### config.mk
export PLATFORM = ihp-sg13g2
export DESIGN_NAME = uart_tx
export DESIGN_NICKNAME = d
export VERILOG_FILES = /design/src/rtl/uart_tx.sv
export SDC_FILE = /design/constraint.sdc
export NUM_CORES = 1
export LEC_CHECK = 0
export BUFFER_PORTS_ARGS = -buffer_cell sg13g2_buf_4
export CAP_MARGIN = 20
export CORE_ASPECT_RATIO = 0.5
export CORE_MARGIN = 25
export CORE_UTILIZATION = 50
export CTS_CLUSTER_SIZE = 6
export DETAILED_ROUTE_END_ITERATION = 6
export PLACE_DENSITY = 0.7
export SKIP_LAST_GASP = 1
export SYNTH_ARGS = -nofsm -noshare
export SYNTH_HDL_FRONTEND = slang
export SYNTH_SLANG_ARGS = --single-unit
### constraint.sdc
create_clock -name clk -period 1.2 [get_ports clk]
set_input_delay 0.18 -clock clk [delete_from_list [all_inputs] [get_ports clk]]
set_output_delay 0.18 -clock clk [all_outputs]
set_load 0.03 [all_outputs]
### src/rtl/uart_tx.sv
// uart_tx: FIFO-buffered serial transmitter that sends LSB first and moves one bit per baud tick.
// Define UART_TX_PARITY_EN to send an even-parity bit after the MSB.
module uart_tx #(
    parameter int unsigned DATA_BITS  = 8,
    parameter int unsigned FIFO_DEPTH = 4,
    parameter int unsigned STOP_BITS  = 1
) (
    input  logic                        clk,
    input  logic                        rst,
    input  logic                        tick,
    input  logic [DATA_BITS-1:0]        in_data,
    input  logic                        in_valid,
    output logic                        in_ready,
    output logic                        tx,
    output logic                        busy,
    output logic [$clog2(FIFO_DEPTH):0] fifo_count
);
    localparam int unsigned PtrW = $clog2(FIFO_DEPTH);
    localparam int unsigned CntW = PtrW + 1;
    localparam int unsigned BitW = $clog2(DATA_BITS + 1);
    localparam logic [CntW-1:0] Full     = CntW'(FIFO_DEPTH);
    localparam logic [BitW-1:0] LastBit  = BitW'(DATA_BITS);
    localparam logic            StopLast = (STOP_BITS == 2);

`ifdef UART_TX_PARITY_EN
    typedef enum logic [2:0] {StIdle, StStart, StData, StParity, StStop} state_e;
`else
    typedef enum logic [2:0] {StIdle, StStart, StData, StStop} state_e;
`endif

    // ---------------- input FIFO ----------------
    logic [DATA_BITS-1:0] mem [FIFO_DEPTH];
    logic [PtrW-1:0]      wptr_q, rptr_q;
    logic [CntW-1:0]      count_q;
    logic                 push, pop;
    logic [DATA_BITS-1:0] head;
    logic                 fifo_has;

    assign in_ready   = (count_q != Full);
    assign push       = in_valid && in_ready;
    assign fifo_count = count_q;
    assign head       = mem[rptr_q];
    assign fifo_has   = (count_q != '0);

    always_ff @(posedge clk) begin
        if (rst) begin
            wptr_q  <= '0;
            rptr_q  <= '0;
            count_q <= '0;
        end else begin
            if (push) wptr_q <= wptr_q + PtrW'(1);
            if (pop)  rptr_q <= rptr_q + PtrW'(1);
            if (push && !pop) begin
                count_q <= count_q + CntW'(1);
            end else if (!push && pop) begin
                count_q <= count_q - CntW'(1);
            end
        end
    end

    always_ff @(posedge clk) begin
        if (push && !rst) mem[wptr_q] <= in_data;
    end

    // ---------------- transmit FSM ----------------
    state_e               state_q, state_d;
    logic                 tx_q, tx_d;
    logic [DATA_BITS-1:0] shift_q, shift_d;
    logic [BitW-1:0]      bit_cnt_q, bit_cnt_d;
    logic                 stop_cnt_q, stop_cnt_d;
    logic                 load;
`ifdef UART_TX_PARITY_EN
    logic                 par_q, par_d;
`endif

    assign tx   = tx_q;
    assign busy = (state_q != StIdle);

    always_ff @(posedge clk) begin
        if (rst) begin
            state_q    <= StIdle;
            tx_q       <= 1'b1;
            shift_q    <= '0;
            bit_cnt_q  <= '0;
            stop_cnt_q <= 1'b0;
`ifdef UART_TX_PARITY_EN
            par_q      <= 1'b0;
`endif
        end else begin
            state_q    <= state_d;
            tx_q       <= tx_d;
            shift_q    <= shift_d;
            bit_cnt_q  <= bit_cnt_d;
            stop_cnt_q <= stop_cnt_d;
`ifdef UART_TX_PARITY_EN
            par_q      <= par_d;
`endif
        end
    end

    always_comb begin
        state_d    = state_q;
        tx_d       = tx_q;
        shift_d    = shift_q;
        bit_cnt_d  = bit_cnt_q;
        stop_cnt_d = stop_cnt_q;
        load       = 1'b0;
        pop        = 1'b0;
`ifdef UART_TX_PARITY_EN
        par_d      = par_q;
`endif

        unique case (state_q)
            StIdle: begin
                tx_d = 1'b1;
                if (tick && fifo_has) load = 1'b1;
            end
            StStart: begin
                if (tick) begin
                    tx_d      = shift_q[0];
                    shift_d   = {1'b0, shift_q[DATA_BITS-1:1]};
                    bit_cnt_d = BitW'(1);
                    state_d   = StData;
                end
            end
            StData: begin
                if (tick) begin
                    if (bit_cnt_q != LastBit) begin
                        tx_d      = shift_q[0];
                        shift_d   = {1'b0, shift_q[DATA_BITS-1:1]};
                        bit_cnt_d = bit_cnt_q + BitW'(1);
                    end else begin
`ifdef UART_TX_PARITY_EN
                        tx_d    = par_q;
                        state_d = StParity;
`else
                        tx_d       = 1'b1;
                        stop_cnt_d = 1'b0;
                        state_d    = StStop;
`endif
                    end
                end
            end
`ifdef UART_TX_PARITY_EN
            StParity: begin
                if (tick) begin
                    tx_d       = 1'b1;
                    stop_cnt_d = 1'b0;
                    state_d    = StStop;
                end
            end
`endif
            StStop: begin
                if (tick) begin
                    if (stop_cnt_q != StopLast) begin
                        stop_cnt_d = stop_cnt_q + 1'b1;
                    end else if (fifo_has) begin
                        // Final stop tick doubles as the next start bit: no idle gap.
                        load = 1'b1;
                    end else begin
                        tx_d    = 1'b1;
                        state_d = StIdle;
                    end
                end
            end
            default: begin
                tx_d    = 1'b1;
                state_d = StIdle;
            end
        endcase

        if (load) begin
            pop       = 1'b1;
            shift_d   = head;
            tx_d      = 1'b0;
            bit_cnt_d = '0;
            state_d   = StStart;
`ifdef UART_TX_PARITY_EN
            par_d     = ^head;
`endif
        end
    end

endmodule

==> results of run 1 <==
==> cells in the mapped netlist, drive strengths merged <==
cell type  count  area (um^2)
dfrbpq        56         2740
mux2          35          635
nor2b          6         58.1
a21o           2         25.4
nand4          4         43.5
or4            1         14.5
nor4           3         65.3
a221oi         5         72.6
nor2          18          131
a22oi          1         10.8
and2           1         9.07
nand3          3         27.2
o21ai         14          127
inv           10         56.2
or3            1         12.7
nand2b         8         72.6
mux4           8          305
or2            5         47.2
buf           12          127
nor3           1         9.07
xor2           3         43.5
xnor2          5         72.6
tiehi          1         7.26
a21oi         18          163
nand2         11         79.8
==> final timing paths <==
kind / from / to
hold / removal: rst / shift_q[7]$_SDFFE_PP0P_
setup / recovery: fifo_count[0]$_SDFFE_PP0P_ / mem[3][4]$_DFFE_PP_
setup reg to reg: fifo_count[0]$_SDFFE_PP0P_ / mem[3][4]$_DFFE_PP_
hold reg to reg: shift_q[4]$_SDFFE_PP0P_ / shift_q[4]$_SDFFE_PP0P_
==> per-layer routing <==
| metal | global-route usage | up-vias | part of all wire |
|---|---|---|---|
| Metal2 | 0.113 | 831 | 0.52 |
| Metal4 | 0 | 0 | 0.0083 |
| Metal1 | - | 1012 | - |
| Metal3 | 0.0757 | 17 | 0.47 |
| Metal5 | 0 | - | 0 |
==> power breakdown <==
| part | internal (W) | switching (W) |
|---|---|---|
| clock network | 0.000618 | 0.000434 |
| logic | 0.000523 | 0.000369 |
| registers | 0.00308 | 0.000160 |
==> state kept, by name, indices dropped and copies added, names as in the netlist, named ones only <==
| name | cells |
|---|---|
| wptr_q | 2 |
| rptr_q | 2 |
| fifo_count | 3 |
| state_q | 2 |
| shift_q | 8 |
| tx | 1 |
| bit_cnt_q | 4 |
| mem | 32 |
==> repair_timing <==
action                     CTS  global route
setup buffers                0             4
setup endpoints to repair    0            25
resized for setup            0             3
==> worst max-delay path: cells and delay by family, from the launching register on <==
family	cells	cell delay [ns]
AO/OA/AOI/OAI	1	0.11
buffers and inverters	2	0.27
flip-flops	1	0.22
multiplexers	1	0.17
AND/OR/NAND/NOR	2	0.24
==> cell type report <==
type	instances	area, um^2
Sequential cell	56	2750
Clock buffer	16	263
Multi-Input combinational cell	153	2020
Fill cell	462	3540
Tie cell	56	406
Timing Repair Buffer	40	494
Inverter	10	56.2
==> cell families after synthesis <==
logic type / synth area share
and+or+nand+nor: 0.115
DFF: 0.553
muxes: 0.190
AOI/OAI and AO/OA: 0.0805
buffers and inverters: 0.0370
xor gates and xnor gates: 0.0234
other: 0.00146
==> through the flow <==
stage                     total power [W]  setup TNS (ns)
after floorplan                   0.00391          -0.168
after global placement            0.00412               0
after detailed placement          0.00415               0
after CTS                         0.00522               0
after global routing              0.00541               0
final                             0.00519               0
==> results.txt, run 1 <==
----------------------------------------------------
[Timing]
  Setup repair after global routing missed its margin ... false
  Worst slew pin tran ... around 0.28 ns
  Max-slew headroom ... 0.888
  Setup violators final ... 0
  Post-layout worst setup margin ... about 0.074 ns
  Pins over their fanout limit ... 0
  Share of the clock period used by the worst path after layout ... 0.938
  Hold Vio Cnt, Final ... 0
  Pins Over Slew Limit ... 0
  Max Clock Skew ... ~0.0014 ns
  Max frequency ... between 800 and 900 MHz
  Worst Hold Slack ... ~0.17 ns
  Minimum clock period after layout ... between 1 and 1.5 ns

[Critical path]
  Max incr delay on CP ... ~0.22 ns
  Depth of the worst register-to-register path ... 6
  Slowest-stage cell, CP ... sg13g2_dfrbpq_2
  Most repeated library cell on the critical path ... sg13g2_buf_4
  Setup slack, reg-to-reg ... around 0.074 ns
  Data required time at the worst endpoint ... 1.26 ns
  Startpoint type of the worst setup path ... flip-flop
  Worst path cell trace ... or2_2 -> o21ai_1 -> buf_4 -> or4_1 -> buf_4 -> mux2_1
  Data arrival time of the worst path ... roughly 1.2 ns
  Maximum fanout encountered on the critical timing path ... 8
  Capturing element type of the critical path ... flip-flop
  Critical setup path kind ... flip-flop to flip-flop

[Routing]
  Wire length per cell after detailed routing ... approximately 22 um
  Drc violations ... 0
  Routed via count ... between 1,500 and 2,000
  Drt first pass iters ... 4
  Routed Metal2 length ... between 3000 and 4000 um
  Metal3 wire len ... between 3000 and 4000 um
  Total Metal4 wirelength after detailed routing ... ~61 um
  Via density per instance ... 5.62
  Violation count after the first detailed-routing iteration ... 86
  Count of antenna-violating nets left after detailed routing ... 0
  Wire length after detailed routing ... approximately 7400 um

[CTS]
  Clock tree from TritonCTS ... built
  Root Buffer ... sg13g2_buf_8
  Clock transition at the register clock pins on the worst setup and hold paths after CTS ... ~0.030 ns
  Cts bufs inserted ... 9
  Number of buffers on the longest clock path ... 2
  Sinks on Clock Net ... between 50 and 60
  Insertion delay to the later sink of the worst-skew pair ... 0.18 ns
  Number of buffers inserted by hold repair at cts ... 0
  H-tree level count ... 3

[Finish]
  Final cell count without fillers ... 331
  Final net count ... ~340
  Count of antenna diodes in the layout ... 0
  Commonest non-fill, non-tap cells in the layout ... sg13g2_tiehi (56), sg13g2_dfrbpq_1 (52), sg13g2_mux2_1 (35)
  Fraction of final layout cells with drive strength greater than 1 ... 0.133
  Fraction of the core area covered by cells at the end of the flow ... 0.629
  Area grow syn2layout ... 20.9%
  Finished layout cell area ... approximately 6000 um^2
  Most common cell after layout, fill and taps aside ... sg13g2_tiehi

[Die]
  Vertical extent of the die ... 120 um
  Core area ... between 9000 and 10,000 um^2
  Num rows ... 18
  Chip width ... roughly 190 um
  Well-tap cell count ... 0
  Die area ... ~23,000 um^2
  # IOs ... 18
  Effective utilization at floorplan ... 0.520

[Place]
  Total of buffers placed on input and output ports ... 17
  Final RePlAce weighted congestion ... 0.472
  Estimated wirelength of the detail-placed design ... between 5000 and 6000 um
  Minimum setup slack after placement ... 0.0473 ns
  Post-DP Area ... around 5700 um^2
  # placed instances ... slightly above 300

[Global routing]
  Vias in the first global route ... between 1,500 and 2,000
  Pin count of the biggest net entering global routing ... 9
  Global-route wire length before repair ... 11,900 um
  Global-route usage over all layers ... 0.0460
  Remaining global-route overflow ... 0
  Number of antenna violations at the first check in global routing ... 0

[Yosys]
  Number of library cell types mapped by synthesis ... 31
  Synthesized area per cell ... between 20 and 25 um^2
  Number of instances in the synthesized netlist ... 232
  Synthesized flop and latch total ... 56
  Sequential element share of the synthesized area ... 0.553
  Number of warning messages in the yosys log ... 1
  Mapped cell area ... approximately 5000 um^2

[Pwr]
  Peak ir drop on the vdd network ... between 4000 and 5000 uV
  Static leakage ... approximately 260 nW
  Areal power density over the cells ... about 860 nW/um^2

[Worst hold path]
  Class of the worst hold path ... input pin to flip-flop
  Cell depth of the worst min-delay path ... 2

[Job]
  Number of maximum-capacitance violations ... 0

[Run status]
  Status ... finished clean

----------------------------------------------------
Note: power is estimated with default switching activity, not from simulation.
==> inputs of run 2 (changes only) <==
--- a/config.mk
+++ b/config.mk
@@ -12,6 +12,7 @@
 export CORE_UTILIZATION = 50
 export CTS_CLUSTER_SIZE = 6
 export DETAILED_ROUTE_END_ITERATION = 6
+export MAX_ROUTING_LAYER = Metal4
 export PLACE_DENSITY = 0.7
 export SKIP_LAST_GASP = 1
 export SYNTH_ARGS = -nofsm -noshare
==> run 2 against run 1 <==
  * Clock skew about the same
  * Routed wire length about the same
  * Final area about the same
  * Cell count unchanged
  * Die area unchanged
  * Sequential power about the same
  * Sequential share of layout area about the same
  * Fmax about the same
  * Count of clock-buffer cells in the layout unchanged
  * Combinational power about the same
  * Clock power about the same
==> results.txt, run 2 (synthesis gave the netlist of run 1 again) <==
----------------------------------------------------
[Finish]
  Fraction of the core area covered by cells at the end of the flow ... 0.629 (about the same)
  Register area ... 2750 um^2 (unchanged)
  Count of antenna diodes in the layout ... 0 (unchanged)
  Flip-flop count of the largest register after layout ... 32 (unchanged)
  Area grow syn2layout ... 20.9% (about the same)
  Final cell count without fillers ... 331 (unchanged)
  Commonest non-fill, non-tap cells in the layout ... sg13g2_tiehi (56), sg13g2_dfrbpq_1 (52), sg13g2_mux2_1 (35)
  Final net count ... 338 (unchanged)
  Filler Cell Count ... 461 (-0.22%)
  Finished layout cell area ... 6000 um^2 (about the same)
  Multi-input gate area ... 2020 um^2 (unchanged)
  Most common cell after layout, fill and taps aside ... sg13g2_tiehi
  Registers with the highest flip-flop counts ... mem x32, shift_q x8, bit_cnt_q x4
  Largest register by flop count ... mem
  Fraction of final layout cells with drive strength greater than 1 ... 0.136 (+0.00302)

[Routing]
  Metal3 wire len ... 3450 um (+0.12%)
  Wire length after detailed routing ... 7370 um (about the same)
  Wire length per cell after detailed routing ... 22.3 um (about the same)
  Drc violations ... 0 (unchanged)
  Via density per instance ... 5.63 (+0.22%)
  Routed Metal2 length ... 3810 um (-1.1%)
  Routed via count ... 1,864 (+0.22%)
  Violation count after the first detailed-routing iteration ... 94 (+9.3%)
  Drt first pass iters ... 4 (unchanged)
  Total Metal4 wirelength after detailed routing ... 103 um (+69%)
  Count of antenna-violating nets left after detailed routing ... 0 (unchanged)

[Global routing]
  Metal2 Resource Use GR ... 0.112 (-0.000600)
  Vias in the first global route ... 1,979 (+0.71%)
  Pin count of the biggest net entering global routing ... 9 (unchanged)
  Global-route wire length before repair ... 11,900 um (-0.13%)
  Global-route usage over all layers ... 0.0640 (+0.0180)
  Number of antenna violations at the first check in global routing ... 0 (unchanged)
  Routing usage on Metal4 ... 0 (unchanged)
  Metal3 Resource Use GR ... 0.0758 (+0.000150)
  Layer with the highest usage ... Metal2
  Remaining global-route overflow ... 0 (unchanged)

[Place]
  Total of buffers placed on input and output ports ... 17 (unchanged)
  # placed instances ... 311 (unchanged)
  Estimated wirelength of the detail-placed design ... 5520 um (unchanged)
  Final RePlAce weighted congestion ... 0.580 (+23%)
  Post-DP Area ... 5690 um^2 (unchanged)

[Die]
  Die area ... 23,000 um^2 (unchanged)
  # IOs ... 18 (unchanged)
  Num rows ... 18 (unchanged)
  Well-tap cell count ... 0 (unchanged)
  Vertical extent of the die ... 120 um (unchanged)
  Effective utilization at floorplan ... 0.520 (unchanged)
  Chip width ... 191 um (unchanged)
  Core area ... 9540 um^2 (unchanged)

[Critical path]
  Max incr delay on CP ... 0.22 ns (about the same)
  Worst path cell trace ... or2_2 -> o21ai_1 -> buf_4 -> or4_1 -> buf_4 -> mux2_1
  Maximum fanout encountered on the critical timing path ... 8 (unchanged)
  Data required time at the worst endpoint ... 1.26 ns (about the same)
  Depth of the worst register-to-register path ... 6 (unchanged)
  Data arrival time of the worst path ... 1.18 ns (about the same)
  Startpoint type of the worst setup path ... flip-flop
  Critical setup path kind ... flip-flop to flip-flop
  Capturing element type of the critical path ... flip-flop
  Most repeated library cell on the critical path ... sg13g2_buf_4
  Slowest-stage cell, CP ... sg13g2_dfrbpq_2

[CTS]
  H-tree level count ... 3 (unchanged)
  Clock transition at the register clock pins on the worst setup and hold paths after CTS ... 0.03 ns (about the same)
  Clock tree from TritonCTS ... built
  Root Buffer ... sg13g2_buf_8
  Number of buffers inserted by hold repair at cts ... 0 (unchanged)
  Cts bufs inserted ... 9 (unchanged)
  Number of buffers on the longest clock path ... 2 (unchanged)
  Insertion delay to the later sink of the worst-skew pair ... 0.18 ns (about the same)
  Sinks on Clock Net ... 56 (unchanged)

[Timing]
  Pins over their fanout limit ... 0 (unchanged)
  Share of the clock period used by the worst path after layout ... 0.938 (about the same)
  Setup violators final ... 0 (unchanged)
  Max Clock Skew ... 0.00137 ns (+0.0000141 ns)
  Minimum clock period after layout ... 1.13 ns (+0.000190 ns)
  Worst slew pin tran ... 0.279 ns (-0.00283 ns)
  Max-slew headroom ... 0.889 (+0.00113)
  Max frequency ... 888 MHz (about the same)
  Setup TNS after final layout ... 0 ns (unchanged)
  Pins Over Slew Limit ... 0 (unchanged)
  Setup repair after global routing missed its margin ... false
  Hold Vio Cnt, Final ... 0 (unchanged)

[Worst hold path]
  Cell depth of the worst min-delay path ... 2 (unchanged)
  Class of the worst hold path ... input pin to flip-flop

[Pwr]
  Static leakage ... 259 nW (about the same)
  Peak ir drop on the vdd network ... 4630 uV (about the same)
  Areal power density over the cells ... 865 nW/um^2 (about the same)

[Job]
  Number of maximum-capacitance violations ... 0 (unchanged)

[Run status]
  Status ... finished clean

----------------------------------------------------
==> run 2: layer usage <==
layer | part of all wire | vias up
Metal5 | 0 | -
Metal2 | 0.52 | 828
Metal4 | 0.014 | 0
Metal3 | 0.47 | 24
Metal1 | - | 1012
==> run 2: what timing repair did <==
action                     CTS  global route
setup endpoints to repair    0            26
setup buffers                0             4
resized for setup            0             3
==> run 2: power by group <==
part	internal [W]	total [W]	switching, W
Sequential	0.00308	0.00324	0.000160
Combinational	0.000523	0.000892	0.000369
Clock	0.000618	0.00105	0.000435
==> run 2: area by class of cell <==
class / instances / share of cell area
repair buffers: 40 / 0.0826
multi-input cells: 153 / 0.338
clock buffers: 16 / 0.0439
inverters: 10 / 0.00938
flip-flops and latches: 56 / 0.459
tie cells: 56 / 0.0678
==> run 2: critical path, delay by kind of cell (launching register included) <==
| kind | cells | cell delay (ns) |
|---|---|---|
| flip-flops | 1 | 0.22 |
| AO/OA/AOI/OAI | 1 | 0.11 |
| AND/OR/NAND/NOR | 2 | 0.24 |
| multiplexers | 1 | 0.17 |
| buffers and inverters | 2 | 0.27 |
==> run 2: final timing paths <==
path	endpoint	slack, ns	startpoint
worst max register to register	mem[3][5]$_DFFE_PP_	0.07	fifo_count[0]$_SDFFE_PP0P_
worst min register to register	shift_q[4]$_SDFFE_PP0P_	0.31	shift_q[4]$_SDFFE_PP0P_
worst max-delay path	mem[3][5]$_DFFE_PP_	0.07	fifo_count[0]$_SDFFE_PP0P_
worst min-delay path	shift_q[7]$_SDFFE_PP0P_	0.17	rst
==> run 2: through the flow <==
step / setup WS, ns / hold slack, ns / total power (W)
finish: 0.0740 / 0.170 / 0.00519
global route: 0.00708 / 0.166 / 0.00541
CTS: 0.0403 / 0.162 / 0.00522
detailed placement: 0.0473 / 0.297 / 0.00415
global placement: 0.0844 / 0.294 / 0.00412
floorplan: -0.0210 / 0.279 / 0.00391
==> inputs of run 3 (changes only) <==
--- a/config.mk
+++ b/config.mk
@@ -13,7 +13,8 @@
 export CTS_CLUSTER_SIZE = 6
 export DETAILED_ROUTE_END_ITERATION = 6
 export MAX_ROUTING_LAYER = Metal4
-export PLACE_DENSITY = 0.7
+export PLACE_DENSITY = 0.85
+export REMOVE_ABC_BUFFERS = 1
 export SKIP_LAST_GASP = 1
 export SYNTH_ARGS = -nofsm -noshare
 export SYNTH_HDL_FRONTEND = slang
==> run 3 against run 2 <==
  * The flow now finishes with violations (negative setup slack)
  * Sequential share of layout area decreased by 0.49 points
  * Via count increased by 3.3%
  * Sequential power about the same
  * Critical endpoint is now fifo_count[1]$_SDFFE_PP0P_
  * Cell count increased by 0.60%
  * Count of clock-buffer cells in the layout decreased by 7
  * Setup slack got worse by 0.076 ns
  * Register-to-register slack got worse by 0.08 ns
==> results.txt, run 3 (synthesis gave the netlist of run 1 again) <==
----------------------------------------------------
[Worst hold path]
  Cell depth of the worst min-delay path ... 2 (unchanged)
  Class of the worst hold path ... input pin to flip-flop

[Timing]
  Pins over their fanout limit ... 0 (unchanged)
  Max frequency ... 832 MHz (-6.3%)
  Pins Over Slew Limit ... 0 (unchanged)
  Hold Vio Cnt, Final ... 0 (unchanged)
  Setup violators final ... 1 (+1)
  Post-layout worst setup margin ... -0.00217 ns (-0.0762 ns)
  Max Clock Skew ... 0.00437 ns (+0.00300 ns)
  Minimum clock period after layout ... 1.20 ns (+0.0762 ns)
  Worst slew pin tran ... 0.246 ns (-0.0327 ns)
  Share of the clock period used by the worst path after layout ... 1.00 (+0.0635)
  Max-slew headroom ... 0.902 (+0.0131)

[Routing]
  Count of antenna-violating nets left after detailed routing ... 0 (unchanged)
  Wire length per cell after detailed routing ... 24.0 um (+7.7%)
  Routed via count ... 1,926 (+3.3%)
  Drt first pass iters ... 4 (unchanged)
  Via density per instance ... 5.78 (+2.7%)
  Violation count after the first detailed-routing iteration ... 119 (+27%)
  Drc violations ... 0 (unchanged)
  Wire length after detailed routing ... 7980 um (+8.4%)

[Critical path]
  Startpoint type of the worst setup path ... flip-flop
  Maximum fanout encountered on the critical timing path ... 5 (-3)
  Capturing element type of the critical path ... flip-flop
  Critical setup path kind ... flip-flop to flip-flop
  Depth of the worst register-to-register path ... 6 (unchanged)
  Data required time at the worst endpoint ... 1.21 ns (-0.05 ns)
  Data arrival time of the worst path ... 1.21 ns (+0.03 ns)

[Finish]
  Registers with the highest flip-flop counts ... mem x32, shift_q x8, bit_cnt_q x4
  Most common cell after layout, fill and taps aside ... sg13g2_tiehi
  Final net count ... 347 (+2.7%)
  Largest register by flop count ... mem
  Count of antenna diodes in the layout ... 0 (unchanged)
  Fraction of final layout cells with drive strength greater than 1 ... 0.141 (+0.00519)
  Commonest non-fill, non-tap cells in the layout ... sg13g2_tiehi (56), sg13g2_dfrbpq_1 (54), sg13g2_mux2_1 (35)
  Fraction of the core area covered by cells at the end of the flow ... 0.635 (+0.00590)
  Filler Cell Count ... 425 (-7.8%)
  Flip-flop count of the largest register after layout ... 32 (unchanged)
  Area grow syn2layout ... 22.1%

[Pwr]
  Areal power density over the cells ... 857 nW/um^2 (-0.87%)
  PnR Total Power ... 0.00519 W (about the same)
  Peak ir drop on the vdd network ... 10,400 uV (+120%)
  Static leakage ... 264 nW (+2.0%)

[CTS]
  Clock tree from TritonCTS ... built
  Cts bufs inserted ... 9 (unchanged)
  H-tree level count ... 3 (unchanged)
  Sinks on Clock Net ... 56 (unchanged)
  Root Buffer ... sg13g2_buf_8
  Number of buffers on the longest clock path ... 2 (unchanged)
  Clock transition at the register clock pins on the worst setup and hold paths after CTS ... 0.03 ns (about the same)
  Number of buffers inserted by hold repair at cts ... 0 (unchanged)
  Insertion delay to the later sink of the worst-skew pair ... 0.18 ns (about the same)

[Run status]
  Violations in the final reports ... negative setup slack
  Status ... complete, but fails checks

[Global routing]
  Global-route usage over all layers ... 0.0679 (+0.00384)
  Remaining global-route overflow ... 0 (unchanged)
  Pin count of the biggest net entering global routing ... 9 (unchanged)
  Global-route wire length before repair ... 12,500 um (+5.6%)
  Number of antenna violations at the first check in global routing ... 0 (unchanged)
  Vias in the first global route ... 1,974 (-0.25%)

[Die]
  Die area ... 23,000 um^2 (unchanged)
  Num rows ... 18 (unchanged)
  Chip width ... 191 um (unchanged)
  Core area ... 9540 um^2 (unchanged)
  Well-tap cell count ... 0 (unchanged)
  Vertical extent of the die ... 120 um (unchanged)
  Effective utilization at floorplan ... 0.520 (unchanged)
  # IOs ... 18 (unchanged)

[Place]
  Total of buffers placed on input and output ports ... 17 (unchanged)
  Final RePlAce weighted congestion ... 0.580 (about the same)
  Estimated wirelength of the detail-placed design ... 5750 um (+4.1%)

[Job]
  Number of maximum-capacitance violations ... 0 (unchanged)

----------------------------------------------------
==> run 3: cell types whose count changed in the layout (fill, tap and decap cells not counted), sizes merged <==
cell and delta:
buf +2
==> run 3: where the power goes <==
part	internal (W)	total, W	switching, W
sequential	0.00308	0.00324	0.000161
combinational	0.000569	0.000976	0.000407
clock	0.000552	0.000973	0.000421
==> run 3: repair_timing <==
| item | in CTS | in global routing |
|---|---|---|
| setup buffers | 6 | 6 |
| gates resized for setup | 1 | 11 |
| setup endpoints to repair | 27 | 14 |
| endpoints found under the hold margin | 0 | 0 |
| pin swaps | 4 | 4 |
==> run 3: area by class of cell <==
class / instances / area [um^2] / area share
flip-flops and latches: 56 / 2750 / 0.454
multi-input cells: 153 / 2020 / 0.335
repair buffers: 49 / 606 / 0.100
tie cells: 56 / 406 / 0.0671
clock buffers: 9 / 212 / 0.0351
inverters: 10 / 56.2 / 0.00929
==> run 3: layer usage <==
metal / vias up / GRT usage / wire [um]
Metal3: 57 / 0.0757 / 3320
Metal1: 1027 / - / -
Metal5: - / - / 0
Metal2: 842 / 0.125 / 4340
Metal4: 0 / 0 / 325
==> run 3: worst paths after layout <==
| path | start | end | slack, ns |
|---|---|---|---|
| setup / recovery | state_q[1]$_SDFFE_PP0P_ | fifo_count[1]$_SDFFE_PP0P_ | -0.002 |
| hold / removal | rst | wptr_q[1]$_SDFFE_PP0P_ | 0.18 |
| setup reg to reg | state_q[1]$_SDFFE_PP0P_ | fifo_count[1]$_SDFFE_PP0P_ | -0.002 |
| hold reg to reg | shift_q[3]$_SDFFE_PP0P_ | shift_q[3]$_SDFFE_PP0P_ | 0.31 |
==> run 3: critical path, cell delays in order (launching register included) <==
cell and delay (ns):
sg13g2_dfrbpq_1 0.23, sg13g2_xnor2_1 0.13, sg13g2_buf_1 0.11, sg13g2_nand2_1 0.11, sg13g2_nand3_1 0.14, sg13g2_o21ai_1 0.10
sg13g2_a221oi_1 0.21
==> run 3: through the flow <==
stage / hold slack [ns] / instances / area [um^2] / setup TNS (ns) / setup slack [ns]
after floorplan: 0.233 / 275 / 5230 / -6.41 / -0.193
after global placement: 0.293 / 312 / 5660 / -1.16 / -0.0903
after detailed placement: 0.304 / 312 / 5660 / -1.86 / -0.115
after CTS: 0.168 / 327 / 5950 / 0 / 0.00522
after global routing: 0.174 / 333 / 6050 / -0.195 / -0.109
final: 0.178 / 333 / 6050 / -0.00217 / -0.00217
